## src/rtl/microwave_timer.sv

```systemverilog
// Cook-time counter: saturating binary seconds count with a parallel two-digit BCD count.
// Define TMR_PRESCALE_EN to divide dec by TICKS_PER_SEC for a one-second real-time countdown.
module microwave_timer #(
  parameter int WIDTH         = 7,
  parameter int MAX_CNT       = 99,
  parameter int TICKS_PER_SEC = 100
) (
  input  logic             clk,
  input  logic             rst_n,
  input  logic             set4,
  input  logic             set30,
  input  logic             inc30,
  input  logic             dec,
  output logic [WIDTH-1:0] tmr,
  output logic             tmr_zr,
  output logic [3:0]       bcd_tens,
  output logic [3:0]       bcd_ones,
  output logic             tmr_done
);

  localparam logic [WIDTH:0] MAX_W   = (WIDTH+1)'(MAX_CNT);
  localparam logic [WIDTH:0] THIRTY  = (WIDTH+1)'(30);
  localparam logic [3:0]     MAX_TNS = 4'(MAX_CNT / 10);
  localparam logic [3:0]     MAX_ONS = 4'(MAX_CNT % 10);

  if (MAX_CNT > 99 || MAX_CNT < 30 || (2**WIDTH) - 1 < MAX_CNT || TICKS_PER_SEC < 1) begin : g_bad_cfg
    $error("microwave_timer: illegal parameter combination");
  end

  logic [WIDTH-1:0] tmr_q, tmr_d;
  logic [3:0]       tens_q, tens_d, ones_q, ones_d;
  logic             done_q, done_d;
  logic             dec_eff;
  logic [WIDTH:0]   sum;

`ifdef TMR_PRESCALE_EN
  localparam int PW = (TICKS_PER_SEC > 1) ? $clog2(TICKS_PER_SEC) : 1;
  localparam logic [PW-1:0] PRESC_TOP = PW'(TICKS_PER_SEC - 1);
  logic [PW-1:0] presc_q, presc_d;

  // Any gap in dec, a load, or an empty timer restarts the one-second interval.
  always_comb begin
    presc_d = '0;
    dec_eff = 1'b0;
    if (!(set4 || set30 || inc30) && dec && (tmr_q != '0)) begin
      if (presc_q == PRESC_TOP) dec_eff = 1'b1;
      else                      presc_d = presc_q + PW'(1);
    end
  end

  always_ff @(posedge clk or negedge rst_n) begin
    if (!rst_n) presc_q <= '0;
    else        presc_q <= presc_d;
  end
`else
  assign dec_eff = dec;
`endif

  assign sum = {1'b0, tmr_q} + THIRTY;

  always_comb begin
    tmr_d  = tmr_q;
    tens_d = tens_q;
    ones_d = ones_q;
    done_d = 1'b0;
    if (set4) begin
      tmr_d  = WIDTH'(4);
      tens_d = 4'd0;
      ones_d = 4'd4;
    end else if (set30) begin
      tmr_d  = WIDTH'(30);
      tens_d = 4'd3;
      ones_d = 4'd0;
    end else if (inc30) begin
      if (sum > MAX_W) begin
        tmr_d  = MAX_W[WIDTH-1:0];
        tens_d = MAX_TNS;
        ones_d = MAX_ONS;
      end else begin
        tmr_d  = sum[WIDTH-1:0];
        tens_d = tens_q + 4'd3;
      end
    end else if (dec_eff && (tmr_q != '0)) begin
      tmr_d  = tmr_q - WIDTH'(1);
      done_d = (tmr_q == WIDTH'(1));
      if (ones_q == 4'd0) begin
        ones_d = 4'd9;
        tens_d = tens_q - 4'd1;
      end else begin
        ones_d = ones_q - 4'd1;
      end
    end
  end

  always_ff @(posedge clk or negedge rst_n) begin
    if (!rst_n) begin
      tmr_q  <= '0;
      tens_q <= 4'd0;
      ones_q <= 4'd0;
      done_q <= 1'b0;
    end else begin
      tmr_q  <= tmr_d;
      tens_q <= tens_d;
      ones_q <= ones_d;
      done_q <= done_d;
    end
  end

  assign tmr      = tmr_q;
  assign tmr_zr   = ~|tmr_q;
  assign bcd_tens = tens_q;
  assign bcd_ones = ones_q;
  assign tmr_done = done_q;

endmodule

```

## config.mk

```make
export PLATFORM = asap7
export DESIGN_NAME = microwave_timer
export DESIGN_NICKNAME = d
export VERILOG_FILES = /design/src/rtl/microwave_timer.sv
export SDC_FILE = /design/constraint.sdc
export NUM_CORES = 1
export LEC_CHECK = 0
export BUFFER_PORTS_ARGS = -buffer_cell BUFx4_ASAP7_75t_R
export CORE_ASPECT_RATIO = 1.25
export CORE_MARGIN = 0.5
export CORE_UTILIZATION = 40
export CORNER = BC
export DETAILED_ROUTE_END_ITERATION = 8
export GPL_ROUTABILITY_DRIVEN = 0
export PLACE_DENSITY_LB_ADDON = 0.25
export SETUP_SLACK_MARGIN = 15.0
export SLEW_MARGIN = 10
export SYNTH_ARGS = -nofsm -noshare
export SYNTH_HDL_FRONTEND = slang
export SYNTH_SLANG_ARGS = --single-unit
```

## constraint.sdc

```tcl
# times in ps, capacitances in fF
create_clock -name clk -period 180 [get_ports clk]
set_clock_uncertainty 5 [all_clocks]
set_input_delay 9 -clock clk [delete_from_list [all_inputs] [get_ports clk]]
set_output_delay 9 -clock clk [all_outputs]
set_load 1 [all_outputs]
```

## asap7_excerpts/config.mk

```make
# Excerpt of asap7/config.mk
# A value set with ?= is a default, which the design's own settings replace.
export DONT_USE_CELLS          = *x1p*_ASAP7* *xp*_ASAP7*
export DONT_USE_CELLS          += SDF* ICG*
export IO_PLACER_H             ?= M4
export IO_PLACER_V             ?= M5
export MIN_ROUTING_LAYER       ?= M2
export MIN_CLK_ROUTING_LAYER   ?= M4
export MAX_ROUTING_LAYER       ?= M7
```

## asap7_excerpts/tech.lef

```lef
# Excerpt of asap7/lef/asap7_tech_1x_201209.lef
LAYER M2
  TYPE ROUTING ;
  DIRECTION HORIZONTAL ;
  WIDTH 0.018 ;
  PITCH 0.045 0.036 ;
END M2
LAYER M3
  TYPE ROUTING ;
  DIRECTION VERTICAL ;
  PITCH 0.036 ;
  WIDTH 0.018 ;
END M3
LAYER M4
  TYPE ROUTING ;
  DIRECTION HORIZONTAL ;
  PITCH 0.048 ;
  WIDTH 0.024 ;
END M4
LAYER M5
  TYPE ROUTING ;
  DIRECTION VERTICAL ;
  PITCH 0.048 ;
  WIDTH 0.024 ;
END M5
LAYER M6
  TYPE ROUTING ;
  DIRECTION HORIZONTAL ;
  PITCH 0.064 ;
  WIDTH 0.032 ;
END M6
LAYER M7
  TYPE ROUTING ;
  DIRECTION VERTICAL ;
  PITCH 0.064 ;
  WIDTH 0.032 ;
  TYPE ROUTING ;
  DIRECTION VERTICAL ;
END M7
# Excerpt of asap7/lef/asap7sc7p5t_28_R_1x_220121a.lef
SITE asap7sc7p5t
  CLASS CORE ;
  SIZE 0.054 BY 0.270 ;
END asap7sc7p5t
```

## asap7_excerpts/setRC.tcl

```tcl
# Excerpt of asap7/setRC.tcl
# Resistance in kohm and capacitance in fF, per um of wire. Final timing uses extracted values instead.
set_layer_rc -layer M2 -resistance 4.62311E-02 -capacitance 1.84542E-01
set_layer_rc -layer M3 -resistance 3.63251E-02 -capacitance 1.53955E-01
set_layer_rc -layer M4 -resistance 2.03083E-02 -capacitance 1.89434E-01
set_layer_rc -layer M5 -resistance 1.93005E-02 -capacitance 1.71593E-01
set_layer_rc -layer M6 -resistance 1.18619E-02 -capacitance 1.76146E-01
set_layer_rc -layer M7 -resistance 1.25311E-02 -capacitance 1.47030E-01
set_wire_rc -signal -resistance 3.23151E-02 -capacitance 1.73323E-01
set_wire_rc -clock -resistance 5.13971E-02 -capacitance 1.44549E-01
```

## asap7_excerpts/cells.lib

```liberty
/* Excerpt of the cell library that the flow read, with its values unchanged. Cells: for some kinds
   of gate, the type with the most total area after synthesis of run 1. It also covers part of the
   worst setup path after layout of run 1. Delay tables are given for some arcs of that path. Units
   and nominal conditions, the same in each file, are given once. Other cells, attributes and tables
   are omitted. */
/* asap7/lib/NLDM/asap7sc7p5t_AO_RVT_FF_nldm_211120.lib.gz */
library (asap7sc7p5t_AO_RVT_FF_nldm_211120) {
  delay_model : table_lookup;
  capacitive_load_unit (1,ff);
  leakage_power_unit : "1pW";
  time_unit : "1ps";
  voltage_unit : "1V";
  nom_temperature : 0;
  nom_voltage : 0.77;
  operating_conditions (PVT_0P77V_0C) {
    process : 1;
    temperature : 0;
    voltage : 0.77;
  }
  cell (AO21x1_ASAP7_75t_R) {
    area : 0.08748;
    leakage_power () {
      value : 82.0151;
    }
    pin (Y) {
      direction : output;
      function : "(A1 * A2) + (B)";
    }
    pin (A1) {
      direction : input;
      capacitance : 0.620008;
    }
    pin (A2) {
      direction : input;
      capacitance : 0.634173;
    }
    pin (B) {
      direction : input;
      capacitance : 0.634463;
    }
  }
}
/* asap7/lib/NLDM/asap7sc7p5t_INVBUF_RVT_FF_nldm_220122.lib.gz */
library (asap7sc7p5t_INVBUF_RVT_FF_nldm_211120) {
  lu_table_template (delay_template_7x7_x1) {
    variable_1 : input_net_transition;
    variable_2 : total_output_net_capacitance;
  }
  cell (BUFx3_ASAP7_75t_R) {
    area : 0.08748;
    pin (Y) {
      direction : output;
      function : "A";
      timing () {
        related_pin : "A";
        timing_sense : positive_unate;
        timing_type : combinational;
        cell_rise (delay_template_7x7_x1) {
          index_1 ("5, 10, 20, 40, 80, 160, 320");
          index_2 ("1.44, 2.88, 5.76, 11.52, 23.04, 46.08, 92.16");
          values ( \
            "11.5991, 13.2707, 16.1685, 21.4832, 31.7658, 52.1587, 92.8633", \
            "13.1278, 14.7776, 17.6644, 22.9715, 33.2555, 53.6453, 94.3518", \
            "15.8255, 17.495, 20.3944, 25.6585, 35.9459, 56.3511, 97.0527", \
            "19.397, 21.1285, 24.0605, 29.4169, 39.6587, 60.0748, 100.767", \
            "24.01, 25.8579, 28.8689, 34.2457, 44.549, 64.9698, 105.804", \
            "29.7434, 31.8028, 35.0564, 40.4207, 50.6544, 71.1613, 111.883", \
            "36.184, 38.5544, 42.1955, 48.0169, 58.3653, 78.6883, 119.356" \
          );
        }
      }
    }
    pin (A) {
      direction : input;
      capacitance : 0.693513;
    }
  }
  cell (INVx1_ASAP7_75t_R) {
    area : 0.04374;
    leakage_power () {
      value : 32.6162;
    }
    pin (Y) {
      direction : output;
      function : "!A";
    }
    pin (A) {
      direction : input;
      capacitance : 0.683716;
    }
  }
}
/* asap7/lib/NLDM/asap7sc7p5t_OA_RVT_FF_nldm_211120.lib.gz */
library (asap7sc7p5t_OA_RVT_FF_nldm_211120) {
  cell (OA21x2_ASAP7_75t_R) {
    area : 0.10206;
    leakage_power () {
      value : 118.393;
    }
    pin (Y) {
      direction : output;
      function : "(A1 * B) + (A2 * B)";
    }
    pin (A1) {
      direction : input;
      capacitance : 0.618357;
    }
    pin (A2) {
      direction : input;
      capacitance : 0.64849;
    }
    pin (B) {
      direction : input;
      capacitance : 0.636321;
    }
  }
}
/* asap7/lib/NLDM/asap7sc7p5t_SIMPLE_RVT_FF_nldm_211120.lib.gz */
library (asap7sc7p5t_SIMPLE_RVT_FF_nldm_250407) {
  lu_table_template (delay_template_7x7) {
    variable_1 : input_net_transition;
    variable_2 : total_output_net_capacitance;
  }
  cell (AND2x4_ASAP7_75t_R) {
    area : 0.1458;
    pin (Y) {
      direction : output;
      function : "(A * B)";
      timing () {
        related_pin : "B";
        timing_sense : positive_unate;
        timing_type : combinational;
        cell_rise (delay_template_7x7) {
          index_1 ("5, 10, 20, 40, 80, 160, 320");
          index_2 ("2.88, 5.76, 11.52, 23.04, 46.08, 92.16, 184.32");
          values ( \
            "14.0492, 16.5452, 20.8609, 28.7808, 44.1583, 74.7182, 135.736", \
            "15.5063, 17.9984, 22.314, 30.2444, 45.6274, 76.1916, 137.231", \
            "18.0845, 20.5913, 24.9055, 32.8447, 48.2361, 78.8027, 139.829", \
            "21.4356, 23.9774, 28.3677, 36.4382, 51.8432, 82.4045, 143.436", \
            "25.8018, 28.368, 32.7724, 40.7737, 56.2754, 86.9663, 148", \
            "31.0228, 33.8, 38.2879, 46.2863, 61.7711, 92.3017, 153.415", \
            "36.722, 39.8837, 44.7788, 52.8986, 68.2832, 98.8478, 159.849" \
          );
        }
      }
    }
    pin (A) {
      direction : input;
      capacitance : 1.12829;
    }
    pin (B) {
      direction : input;
      capacitance : 1.0873;
    }
  }
  cell (AND3x1_ASAP7_75t_R) {
    area : 0.08748;
    cell_leakage_power : 64.4823;
    leakage_power () {
      value : 64.4823;
    }
    pin (Y) {
      direction : output;
      function : "(A * B * C)";
    }
    pin (A) {
      direction : input;
      capacitance : 0.653322;
    }
    pin (B) {
      direction : input;
      capacitance : 0.612447;
    }
    pin (C) {
      direction : input;
      capacitance : 0.645417;
    }
  }
}
/* asap7/lib/NLDM/asap7sc7p5t_SEQ_RVT_FF_nldm_220123.lib */
library (asap7sc7p5t_SEQ_RVT_FF_nldm_220123) {
  lu_table_template (delay_template_7x7) {
    variable_1 : input_net_transition;
    variable_2 : total_output_net_capacitance;
  }
  cell (DFFASRHQNx1_ASAP7_75t_R) {
    area : 0.37908;
    leakage_power () {
      value : 190.671;
    }
    pin (QN) {
      direction : output;
      function : "IQN";
      timing () {
        related_pin : "CLK";
        timing_sense : non_unate;
        timing_type : rising_edge;
        cell_rise (delay_template_7x7) {
          index_1 ("5, 10, 20, 40, 80, 160, 320");
          index_2 ("0.72, 1.44, 2.88, 5.76, 11.52, 23.04, 46.08");
          values ( \
            "36.9439, 40.4758, 46.3054, 55.9834, 72.4464, 103.23, 163.707", \
            "38.459, 42.001, 47.8334, 57.5094, 74.0094, 104.727, 165.441", \
            "41.1668, 44.7092, 50.5411, 60.2201, 76.7139, 107.432, 168.159", \
            "45.1073, 48.6359, 54.4694, 64.1477, 80.6348, 111.372, 172.001", \
            "50.24, 53.786, 59.6159, 69.2883, 85.7843, 116.456, 177.253", \
            "56.9003, 60.432, 66.263, 75.9417, 92.3965, 123.158, 183.723", \
            "64.9872, 68.507, 74.3301, 83.9773, 100.474, 131.281, 191.669" \
          );
        }
      }
    }
    pin (CLK) {
      direction : input;
      capacitance : 0.503152;
    }
    pin (D) {
      direction : input;
      capacitance : 0.623429;
    }
    pin (RESETN) {
      direction : input;
      capacitance : 0.802909;
    }
    pin (SETN) {
      direction : input;
      capacitance : 1.16446;
    }
    ff (IQN,IQNN) {
      clear : "!SETN";
      clocked_on : "CLK";
      next_state : "!D";
      preset : "!RESETN";
    }
  }
}
```

; Cells and area after synthesis of run 1, for the excerpt's cell types
[synth_cells_by_type]
columns = cell_type, n, total_area_um2
row1 = DFFASRHQNx1, 16, 6.065
row2 = AO21x1, 14, 1.225
row3 = AND3x1, 13, 1.137
row4 = INVx1, 22, 0.962
row5 = OA21x2, 8, 0.816
row6 = BUFx3, 2, 0.175
row7 = AND2x4, 1, 0.146
row8 = types not in the excerpt (24), 66, 7.538
row9 = total, 142, 18.065

; Cell delays on the worst setup path of the routed design of run 1
; With extracted wires. A load is pins plus wire; the timer also models wire resistance, so a delay can differ from the table's value at that load.
[layout_path_start]
kind = register to output
launch_clock_arrival_ps = 32.6
[layout_arcs]
columns = cell_type, arc, edge_in_out, wire_delay_in_ps, in_slew_ps, fanout, load_cap_fF, arc_delay_ps, t_out_ps
row1 = DFFASRHQNx1, CLK -> QN, rise -> rise, 0.0, 21.8, 5, 4.33, 55.6, 88.2
row2 = AND5x2, B -> Y, rise -> rise, 0.3, 37.1, 4, 3.51, 34.8, 123.3
row3 = BUFx3, A -> Y, rise -> rise, 0.2, 18.5, 2, 2.79, 16.9, 140.5
row4 = AND2x4, B -> Y, rise -> rise, 0.2, 9.2, 1, 0.73, 13.4, 154.1
row5 = BUFx4, A -> Y, rise -> rise, 0.1, 5.1, 1, 1.17, 16.4, 170.6
[layout_path_end]
t_arrival_ps = 170.7
required_time_ps = 166.0
path_slack_ps = -4.7

==> results of run 1 <==
[through the flow]
stage	setup WS [ps]	utilization (%)
after floorplan	-5.44	-
after detailed placement	-3.07	55.1
after CTS	-4.44	58.6
final	-4.68	59.2
after global routing	-9.62	59.2
after global placement	0.137	55.1
[worst max path at each step]
stage                  startpoint                      end  slack (ps)  cells after the start
6_report       tmr[2]$_DFFE_PN0P_                   tmr_zr          -5                      4
4_1_cts        tmr[2]$_DFFE_PN0P_                   tmr_zr          -4                      4
3_5_place_dp   tmr[1]$_DFFE_PN0P_  bcd_tens[2]$_DFFE_PN0P_          -3                      5
2_1_floorplan  tmr[1]$_DFFE_PN0P_  bcd_tens[2]$_DFFE_PN0P_          -5                      6
5_1_grt        tmr[3]$_DFFE_PN0P_  bcd_tens[2]$_DFFE_PN0P_         -10                      5
3_3_place_gp   tmr[1]$_DFFE_PN0P_  bcd_tens[2]$_DFFE_PN0P_         0.1                      5
[report_power, final]
group	total [mW]	internal, mW	switching (mW)
Sequential	0.116	0.104	0.0114
Clock	0.0928	0.0475	0.0453
Combinational	0.165	0.0925	0.0720
[timing repair]
item / in CTS / in global routing
setup buffers: 7 / 2
hold endpoints to repair: 19 / 0
hold buffers: 4 / 0
endpoints found under the setup margin: 16 / 19
gates resized for setup: 7 / 4
pin swaps: 10 / 4
[layout make-up]
cell class / instances / area, um^2
tie cells: 16 / 0.700
multi-input cells: 97 / 10.6
repair buffers: 56 / 5.31
clock buffers: 4 / 0.394
fillers: 242 / 17.7
inverters: 22 / 0.991
flip-flops and latches: 16 / 6.07
well taps: 54 / 1.57
[layer usage]
metal | GRT usage [%] | vias to the layer above | share of wire, %
M7 | 0 | - | 0
M6 | 0 | 0 | 0
M3 | 21.4 | 99 | 57
M2 | 17.3 | 895 | 33
M5 | 2.84 | 0 | 2.9
M1 | - | 625 | -
M4 | 1.48 | 22 | 6.6
[cell usage after synthesis, types with 2 or more instances]
library cell	count	area share [%]
INVx1	22	5.3
OR2x2	2	0.97
OA211x2	3	1.9
AOI21x1	3	1.9
OR3x1	7	3.4
NOR2x1	2	0.97
AND4x1	3	1.7
NAND2x1	6	2.9
AO21x1	14	6.8
XNOR2x2	4	3.6
BUFx3	2	0.97
OAI21x1	3	1.9
AND3x1	13	6.3
BUFx2	2	0.81
OA21x2	8	4.5
DFFASRHQNx1	16	34
AO22x1	3	2.2
AOI211x1	2	1.9
AND2x2	8	3.9
AO221x1	5	4.0
AO32x1	4	2.6
[state kept, by name, summed over array words and instances, names as in the netlist]
register and cells:
bcd_ones 4, tmr 7, tmr_done 1, bcd_tens 4
[cell families (layout without fill, tap and decap cells)]
family / Yosys count / after routing / synth area share [%]
simple gates: 46 / 46 / 24.9
compound gates: 47 / 47 / 29.2
flops: 16 / 16 / 33.6
xor+xnor: 4 / 4 / 3.55
other cells: 1 / 16 / 0.242
buf+inv: 28 / 82 / 8.56
[worst max-delay path, stage by stage, from the launching register on]
cell and delay [ps]:
DFFASRHQNx1 56, AND5x2 35, BUFx3 17, AND2x4 13
BUFx4 16
==> flow_results.org, run 1 <==
** Setup path
- Sort of element at the start of the critical path :: flip-flop
- In this run the critical register-to-register path is launched from tmr[3]$_DFFE_PN0P_.
- In this run the worst path has a maximum fanout of 5.
- The critical path in this run is classified as flip-flop to output port.
- The number of cells on the worst reg-to-reg path is 5.
- Setup slack on the worst flop-to-flop path :: -4 ps
- Required time of the critical path :: 166 ps
- Critical Path AT :: ~170 ps
- Critical R2R Capture :: bcd_tens[2]$_DFFE_PN0P_
- Worst Setup End Kind :: output port

** Cells and area
- Commonest cells after routing, fill and taps aside :: 27 x BUFx3, 22 x BUFx4, 20 x INVx1
- The final layout contains 218 nets.
- With fillers left out, the area of the finished cells amounts to 25.6 um^2.
- Proportion of layout cells with a drive suffix above 1 :: between 40% and 50%
- Area growth from synthesis to layout :: 41.9%
- Final std cells w/o fill :: 265
- 0 antenna diodes ended up in the layout.
- Most frequent standard cell in the layout excluding fill and tap cells :: BUFx3

** Timing
- The number of pins with negative max-slew slack in the final report came to 0.
- At the pin with the least slew margin, the transition time is 54.9 ps.
- Unrepaired setup endpoints after global routing :: true
- Final Cycle Share :: 103%
- Minimum period implied by the final worst setup slack :: 185 ps
- Setup violations remaining at the end of the flow were counted as 9.
- Total Neg Setup Slack :: -15.0 ps
- The worst pin sits at a relative slew slack of 82.8%.
- The final hold violation count was 1.
- After layout, the worst setup slack is -4.68 ps.
- Derived from the worst setup path, the maximum achievable clock frequency is between 5000 and 6000 MHz.
- Hold slack :: -0.201 ps

** Drt
- Total number of vias :: 1641
- Dividing the detail-routed via count by the number of cells gives 6.19.
- Summed over all layers, the routed wires come to 409 um.
- Dividing the detail-routed wire length by the instance count gives around 1.5 um.
- Routed M4 length :: 27 um
- ANT nets after route :: 0
- Initial DRC Count :: 57
- The first detailed-routing pass ran for 2 iterations.
- Wl on M2 :: 136 um
- Amount of wire on M3 after detailed routing :: 233 um
- In the routed design, unresolved DRC markers number 0.

** Clock tree
- Insertion delay of the later-clocked pin in the worst-skew pair :: 33 ps
- The number of clock buffers added by TritonCTS is 3.
- Clock tree from TritonCTS :: done
- The clock drives 16 sinks.
- Clock-pin slew was measured on the worst setup and hold paths at between 20 and 25 ps.
- H-Tree Depth :: 1
- The longest clock path from root to sink contains 2 buffers.
- Cell at the root of the clock tree :: BUFx2

** Floorplanning
- Number of top-level design ports :: 23
- Die X :: roughly 7 um
- After floorplanning, the core was sized to cover 43.3 um^2.
- From bottom edge to top edge, the die measures 8.51 um.
- In this run the core area contains 27 standard-cell rows.
- Once the floorplan was initialized, standard cells occupied a little over two fifths of the core.
- Full die area :: 59.7 um^2

** Synthesis
- Async set-reset flop share out of synthesis :: 100%
- Counting flops and latches in the post-synthesis netlist gives 16.
- Avg Inst Size Synth :: 0.127 um^2
- The cell area that synthesis handed to floorplanning was 18.1 um^2.
- Share of the yosys chip area belonging to registers :: 33.6%
- For this run, the number of Yosys warnings is 1.
- Count of cell types in the netlist :: 31
- Number of cells produced by synthesis :: roughly 140
- Main synth FF type :: DFFASRHQNx1

** Placement
- After legalization and detailed placement, the total HPWL measured 321 um.
- Area after DPL :: 23.9 um^2
- Cell count after placement :: about 250
- During placement, the flow inserted port buffers numbering 22.

** GRT
- The first global-routing pass estimated roughly 660 um of wire.
- Final global-route overflow total :: 0
- Tot GR Track Use :: 8.96%
- Maximum number of pins on one net before global-route repair :: 17
- Via count of the first global-routing pass :: approximately 1500

** Status
- The final reports fail on negative hold slack, negative setup slack.
- The flow ran to the end, but the final reports show violations.

** Power
- Pwr Total :: approximately 0.37 mW
- Dividing total power by cell area gives a power density of 14500 nW/um^2.
- Cell leakage power :: 15.2 nW
- Highest ir drop seen on vdd :: 0.00275 V

** Worst hold path
- Kind of path behind the tightest hold check :: input pin to asynchronous set/reset pin

** Job
- Max-cap violations :: 0
Note: power is estimated with default switching activity, not from simulation.
==> run 2: changes to the inputs <==
CORE_UTILIZATION = 45   (was 40)
HOLD_SLACK_MARGIN = 15.0   (was default)
==> flow_results.org, run 2 (synthesized netlist as in run 1, its figures left out) <==
** Timing
- The slew at the pin closest to its max-slew limit is 57.9 ps (+3.00 ps).
- The final period utilization is 103% (+0.24 points).
- Endpoints failing hold :: 0 (-1)
- Minimum period implied by the final worst setup slack :: 185 ps (+0.424 ps)
- The final-layout setup total negative slack is -10.6 ps (+4.44 ps).
- Setup repair after global routing could not meet its margin everywhere.
- The tightest slew margin relative to the limit was 81.9% (-0.94 points).
- Final setup margin :: -5.11 ps (-0.424 ps)
- The total setup violations reported at the end of the flow is 6 (-3).
- Final max-slew violation count :: 0 (unchanged)
- Timing-limited maximum frequency :: 5400 MHz (-0.23%)

** Drt
- Wire length per cell after detailed routing :: 1.61 um (+4.2%)
- The DRC violation total after the first TritonRoute iteration came to 49 (-14%).
- Number of detailed-routing iterations run before antenna repair :: 2 (unchanged)
- The wire length after detailed routing is 426 um (+4.2%).
- The routed via count was 1674 (+2.0%).
- The detailed-route DRC error count was 0 (unchanged).
- The via density per instance was 6.32 (+2.0%).
- ANT nets after route :: 0 (unchanged)

** Setup path
- Worst Setup End Kind :: flip-flop
- The worst register-to-register path begins at tmr[3]$_DFFE_PN0P_.
- The highest net fanout along the worst path is 5 (unchanged).
- The stage delay of the slowest cell on the critical path is 56 ps (about the same).
- Slowest CP cell :: DFFASRHQNx1
- The worst endpoint required time is 204 ps (+38 ps).
- Setup slack on the worst flop-to-flop path :: -5 ps (about the same)
- Worst setup path category :: flip-flop to flip-flop
- Critical R2R Capture :: tmr[5]$_DFFE_PN0P_
- Length in cells of the worst reg-to-reg path :: 6 (+1)
- The worst setup path is launched from a flip-flop.
- The signal on the critical path passes through AND5x2 -> BUFx6f -> AOI21x1 -> OA21x2 -> OA211x2 -> AO21x1.
- Critical Path AT :: 209 ps (+38 ps)

** Power
- Pwr Total :: 0.341 mW (-8.7%)
- Sw Share :: 36.5% (+2.0 points)
- Cell leakage power :: 14.8 nW (-2.4%)
- The power density over cell area came to 13400 nW/um^2 (-7.9%).
- Total internal power :: 0.216 mW (-12%)
- The peak supply drop was 0.00829 V (+200%).
- Switching power total :: 0.124 mW (-3.3%)
- The sequential group share of total power was 34.1% (+3.1 points).
- Logic gate share of total power :: 47.0% (+2.9 points)
- The share of power burned in the clock network is 18.9% (-6.0 points).

** Cells and area
- Commonest cells after routing, fill and taps aside :: 22 x INVx1, 22 x BUFx4, 22 x BUFx3
- Flip-flop count of the largest register, all copies and words added :: 7 (unchanged)
- The count of nets after finishing is 221 (+1.4%).
- The core utilization of the finished layout came to 64.5% (+5.3 points).
- Relative to the synthesized area, the layout overhead comes to 40.8%.
- Final-layout fill cell count :: 225 (-7.0%)
- The fraction of layout instances using a drive strength above 1 is 45.1% (-0.43 points).
- Diode count :: 0 (unchanged)

** Clock tree
- Clock buffer count from CTS :: 3 (unchanged)
- The total number of clock tree sinks came to 16 (unchanged).
- The deepest level of the CTS H-tree is 1 (unchanged).
- Clock tree from TritonCTS :: done
- Clock transition at the register clock pins on the worst setup and hold paths after CTS :: 21 ps (about the same)
- The maximum buffer depth of the clock tree is 2 (unchanged).
- Insertion delay of the later-clocked pin in the worst-skew pair :: 32 ps (about the same)
- Cell at the root of the clock tree :: BUFx2

** Placement
- The detailed placement HPWL came to 331 um (+3.0%).
- IO Port Bufs :: 22 (unchanged)
- Worst setup slack after placement :: -2.88 ps (+0.192 ps)

** Floorplanning
- The overall die height is 8.08 um (-5.1%).
- The area of the core region came to 39.4 um^2 (-9.0%).
- The number of placement rows is 26 (-3.7%).
- Die X :: 6.67 um (-4.9%)
- The starting utilization of the core area came to 45.8% (+4.1 points).
- Number of top-level design ports :: 23 (unchanged)
- The overall die area is 53.9 um^2 (-9.7%).

** Worst hold path
- Worst hold path endpoint :: bcd_tens[1]$_DFFE_PN0P_
- Min-Delay Path Depth :: 4
- The path class of the tightest hold or removal check is input pin to flip-flop.
- Worst hold start :: set30

** GRT
- Via count of the first global-routing pass :: 1496 (-3.4%)
- Maximum number of pins on one net before global-route repair :: 17 (unchanged)
- The final global-route overflow total was 0 (unchanged).
- The wire length of the first global-routing pass came to 666 um (+1.4%).
- The global router's overall resource usage is 10.0% (+1.1 points).

** Status
- The checks that failed: negative setup slack.
- Result of the run :: finished with violations

** Job
- The max-cap violation count is 0 (unchanged).
[run 2: critical path: cells and delay by family, from the launching register on]
family,cells,cell delay (ps)
AOI/OAI and AO/OA,4,73
buffers and inverters,1,14
DFF,1,56
and+or+nand+nor,1,33
[run 2: how the worst max path moves through the flow]
stage                       start                       to  slack (ps)
6_report       tmr[3]$_DFFE_PN0P_       tmr[5]$_DFFE_PN0P_          -5
5_1_grt        tmr[3]$_DFFE_PN0P_       tmr[5]$_DFFE_PN0P_          -7
4_1_cts        tmr[2]$_DFFE_PN0P_       tmr[5]$_DFFE_PN0P_          -3
3_5_place_dp   tmr[1]$_DFFE_PN0P_  bcd_tens[2]$_DFFE_PN0P_          -3
3_3_place_gp   tmr[1]$_DFFE_PN0P_  bcd_tens[2]$_DFFE_PN0P_         0.3
2_1_floorplan  tmr[1]$_DFFE_PN0P_  bcd_tens[2]$_DFFE_PN0P_          -5
[run 2: metrics by stage]
| step | hold WS [ps] | area (um^2) | cells |
|---|---|---|---|
| 2_1_floorplan | -12.9 | 18.7 | 157 |
| 3_3_place_gp | 13.5 | 23.9 | 246 |
| 3_5_place_dp | 13.5 | 23.9 | 246 |
| 4_1_cts | 15.8 | 25.3 | 264 |
| 5_1_grt | 15.9 | 25.4 | 265 |
| 6_report | 16.4 | 25.4 | 265 |
[run 2: layer usage]
metal  up-vias  wire, um  global-route usage (%)
M4          25        37                    1.54
M1         630         -                       -
M7           -         0                       0
M6           0         0                       0
M5           0        12                    2.92
M2         906       134                    21.2
M3         113       241                    22.4
[run 2: power by group through the flow]
stage	logic, mW	registers, mW	clock network [mW]
finish	0.160	0.116	0.0643
global route	0.166	0.117	0.0681
CTS	0.157	0.116	0.0649
detailed placement	0.147	0.119	0
global placement	0.146	0.118	0
floorplan	0.0998	0.118	0
[run 2: layout make-up]
cell class	count	area, um^2	share of cell area [%]
multi-input cells	97	10.5	41.2
well taps	52	1.52	5.96
repair buffers	59	5.48	21.6
inverters	22	0.962	3.78
clock buffers	3	0.219	0.860
tie cells	16	0.700	2.75
flip-flops and latches	16	6.07	23.9
[run 2: what timing repair did]
item	in CTS	in global routing
setup buffers	3	1
hold endpoints to repair	27	0
pin swaps	14	9
endpoints found under the setup margin	16	17
resized for setup	4	2
hold buffers	12	0
==> run 3: changes to the inputs <==
ABC_AREA = 1   (was default)
==> flow_results.org, run 3 <==
** Status
- The flow ran to the end, but the final reports show violations.
- The final reports fail on negative setup slack.

** Floorplanning
- Die X :: 7.44 um (+12%)
- The I/O pin count is 23 (unchanged).
- Full die area :: 67.3 um^2 (+25%)
- Std-Cell Core Area :: 49.9 um^2 (+27%)
- The overall die height is 9.05 um (+12%).
- Starting density of the core :: 46.7% (+0.90 points)
- Num rows :: 29 (+12%)

** Timing
- The final hold violation count came to 0 (unchanged).
- Minimum period implied by the final worst setup slack :: 182 ps (-2.62 ps)
- The slew at the pin closest to its max-slew limit is 55.3 ps (-2.61 ps).
- Final Cycle Share :: 101% (-1.5 points)
- Total Neg Setup Slack :: -12.3 ps (-1.71 ps)
- Max-slew headroom :: 82.7% (+0.82 points)
- # setup viols final :: 10 (+4)
- Unrepaired setup endpoints after global routing :: true
- The number of pins with negative max-slew slack in the final report came to 0 (unchanged).
- Hold slack :: 16.1 ps (-0.361 ps)
- Timing-limited maximum frequency :: 5480 MHz (+1.4%)
- Final setup margin :: -2.49 ps (+2.62 ps)

** Setup path
- The buffers plus inverters on the worst setup path was 2 (+1).
- Slowest CP cell :: DFFASRHQNx1
- The stage delay of the slowest cell on the critical path was 45 ps (-10 ps).
- Grouping stages by cell kind, the critical path spends the most delay in compound AO/OA/AOI/OAI gates.
- Worst Setup End Kind :: flip-flop
- Critical Path AT :: 198 ps (-10 ps)
- Worst-path cell chain :: BUFx6f -> NAND2x2 -> INVx2 -> NAND2x1 -> OAI21x1 -> AOI21x1 -> NAND2x1 -> OAI21x1
- Largest driver fanout on the critical path :: 5 (unchanged)
- Worst setup path category :: flip-flop to flip-flop
- The worst setup path is launched from a flip-flop.
- Required time of the critical path :: 196 ps (-8 ps)

** Synthesis
- The average size of a mapped cell came to 0.126 um^2 (-0.94%).
- Top cell types by occurrence after synthesis :: 33 x NAND2x1, 28 x OAI21x1, 23 x INVx1
- Register bit count reported by yosys :: 16 (unchanged)
- Biggest area contributors in the synthesized netlist :: DFFASRHQNx1 26%, OAI21x1 14%, NAND2x1 12%
- The combined area of all synthesized cells is 23.3 um^2 (+29%).
- The area share of the largest cell type after synthesis was 26.0% (-7.6 points).
- Share of the yosys chip area belonging to registers :: 26.0% (-7.6 points)
- Dominant cell type by area after synthesis :: DFFASRHQNx1
- Main synth FF type :: DFFASRHQNx1
- The share of synthesized flip-flops with an asynchronous set or reset is 100% (unchanged).
- Ys Warns :: 1 (unchanged)
- The number of distinct standard cells referenced by the synthesized netlist is 25 (-19%).
- The count of mapped cells out of synthesis is 185 (+30%).
- Cell with the most instances after synthesis :: NAND2x1

** Drt
- Total number of vias :: 1746 (+4.3%)
- The detailed-routing iteration count for the pre-antenna-repair pass was 3 (+1).
- Number of design rule violations left after detail routing :: 0 (unchanged)
- The per-cell routed wire length was 1.40 um (-13%).
- Final wirelength :: 437 um (+2.6%)
- The DRC violation total after the first TritonRoute iteration came to 18 (-63%).
- Post-DR vias/cell :: 5.58 (-12%)
- ANT nets after route :: 0 (unchanged)

** Cells and area
- Leaving out fill and tap cells, the most frequent cell in the layout is NAND2x1.
- Final-layout fill cell count :: 301 (+34%)
- Proportion of layout cells with a drive suffix above 1 :: 40.0% (-5.1 points)
- Relative to the synthesized area, the layout overhead comes to 31.4%.
- The flip-flop count of the largest register after layout is 7 (unchanged).
- The antenna diode instance count is 0 (unchanged).
- The core utilization of the finished layout came to 61.4% (-3.1 points).
- Commonest cells after routing, fill and taps aside :: 30 x NAND2x1, 28 x OAI21x1, 22 x BUFx3
- Number of nets in the finished design :: 262 (+19%)

** Power
- The power density over cell area is 14000 nW/um^2 (+4.6%).
- Highest ir drop seen on vdd :: 0.00267 V (-68%)
- Cell leakage power :: 18.3 nW (+23%)

** GRT
- Final global-route overflow total :: 0 (unchanged)
- The via count of the first global-routing pass was 1677 (+12%).
- The global router's overall resource usage is 8.80% (-1.2 points).
- Maximum number of pins on one net before global-route repair :: 17 (unchanged)
- The wire length of the first global-routing pass came to 732 um (+9.9%).

** Job
- Max-cap violations :: 0 (unchanged)

** Placement
- Worst setup slack after placement :: -3.01 ps (-0.135 ps)
- IO Port Bufs :: 22 (unchanged)
- DP Wirelength :: 350 um (+5.7%)

** Clock tree
- TritonCTS built the clock tree.
- The deepest level of the CTS H-tree is 1 (unchanged).
- Clock buffer count from CTS :: 3 (unchanged)
- Maximum number of buffers from clock root to sink :: 2 (unchanged)
- The tree is rooted in a BUFx2.
- Clock transition at the register clock pins on the worst setup and hold paths after CTS :: 23 ps (+3 ps)
- Total number of clock tree sinks :: 16 (unchanged)
- Insertion delay of the later-clocked pin in the worst-skew pair :: 33 ps (about the same)

** Worst hold path
- Kind of path behind the tightest hold check :: input pin to flip-flop
## run 3: cell types whose count changed in the layout (fill, tap and decap cells not counted), moves of 4 or more
cell     change
NAND3x1     +10
AOI21x1     +11
XOR2x2       +6
NOR2x1      +10
OAI21x1     +25
NAND2x2      +8
OA21x2       -7
AND3x1      -11
INVx2        +8
AO21x1      -11
NAND2x1     +24
AO32x1       -4
AO221x1      -5
OR3x1        -7
## run 3: path summary, 6_finish.rpt
kind / start / slack (ps) / cells after the start / end
max reg2reg: tmr[1]$_DFFE_PN0P_ / -2 / 8 / tmr[5]$_DFFE_PN0P_
max in group asynchronous: rst_n / 132 / 5 / tmr_done$_DFF_PN0_
min: set4 / 16 / 6 / bcd_ones[2]$_DFFE_PN0P_
max: tmr[1]$_DFFE_PN0P_ / -2 / 8 / tmr[5]$_DFFE_PN0P_
min reg2reg: bcd_ones[3]$_DFFE_PN0P_ / 53 / 3 / bcd_ones[3]$_DFFE_PN0P_
min in group asynchronous: rst_n / 24 / 5 / bcd_tens[0]$_DFFE_PN0P_
## run 3: cell type report
cell class              count  area (um^2)  area share, %
clock buffers               4        0.394           1.29
inverters                  31         1.53           5.00
multi-input cells         128         14.7           47.8
flip-flops and latches     16         6.07           19.8
well taps                  58         1.69           5.52
tie cells                  16        0.700           2.28
repair buffers             60         5.60           18.3
## run 3: per-stage QoR
step           instance area, um^2  total power, mW  std cells
4_1_cts                       30.4            0.430        311
5_1_grt                       30.6            0.444        313
2_1_floorplan                 24.1            0.282        200
6_report                      30.6            0.429        313
3_3_place_gp                  28.4            0.322        289
3_5_place_dp                  28.4            0.323        289
## run 3: kinds of logic (layout without fill, tap and decap cells)
kind of cell | count (synthesis) | in the layout | share of synthesized area (%)
compound gates | 46 | 46 | 22.8
xor+xnor | 7 | 7 | 4.82
buf+inv | 40 | 95 | 12.4
flops | 16 | 16 | 26.0
other cells | 1 | 16 | 0.188
simple gates | 75 | 75 | 33.7
## run 3: report_power, final
group	leakage, nW	switching (mW)	internal, mW	total, mW
Clock	0.283	0.0475	0.0475	0.0950
Combinational	16.3	0.111	0.101	0.212
Sequential	1.75	0.0158	0.106	0.122
## run 3: per-layer routing
layer | GRT usage, % | up-vias | wire length [um]
M4 | 1.41 | 17 | 26
M2 | 17.0 | 958 | 149
M7 | 0 | - | 0
M6 | 0 | 0 | 0
M5 | 2.66 | 0 | 11
M1 | - | 699 | -
M3 | 21.2 | 72 | 249
## run 3: what timing repair did
| action | CTS | global route |
|---|---|---|
| pin swaps | 11 | 4 |
| hold buffers | 11 | 2 |
| gates resized for setup | 5 | 2 |
| setup buffers | 7 | 0 |
| endpoints found under the setup margin | 16 | 17 |
| hold endpoints to repair | 28 | 4 |
## run 3: tightest hold or removal path, delay by kind of cell
kind	cells	cell delay [ps]
buffers and inverters	3	35
and+or+nand+nor	2	17
AOI/OAI and AO/OA	1	6
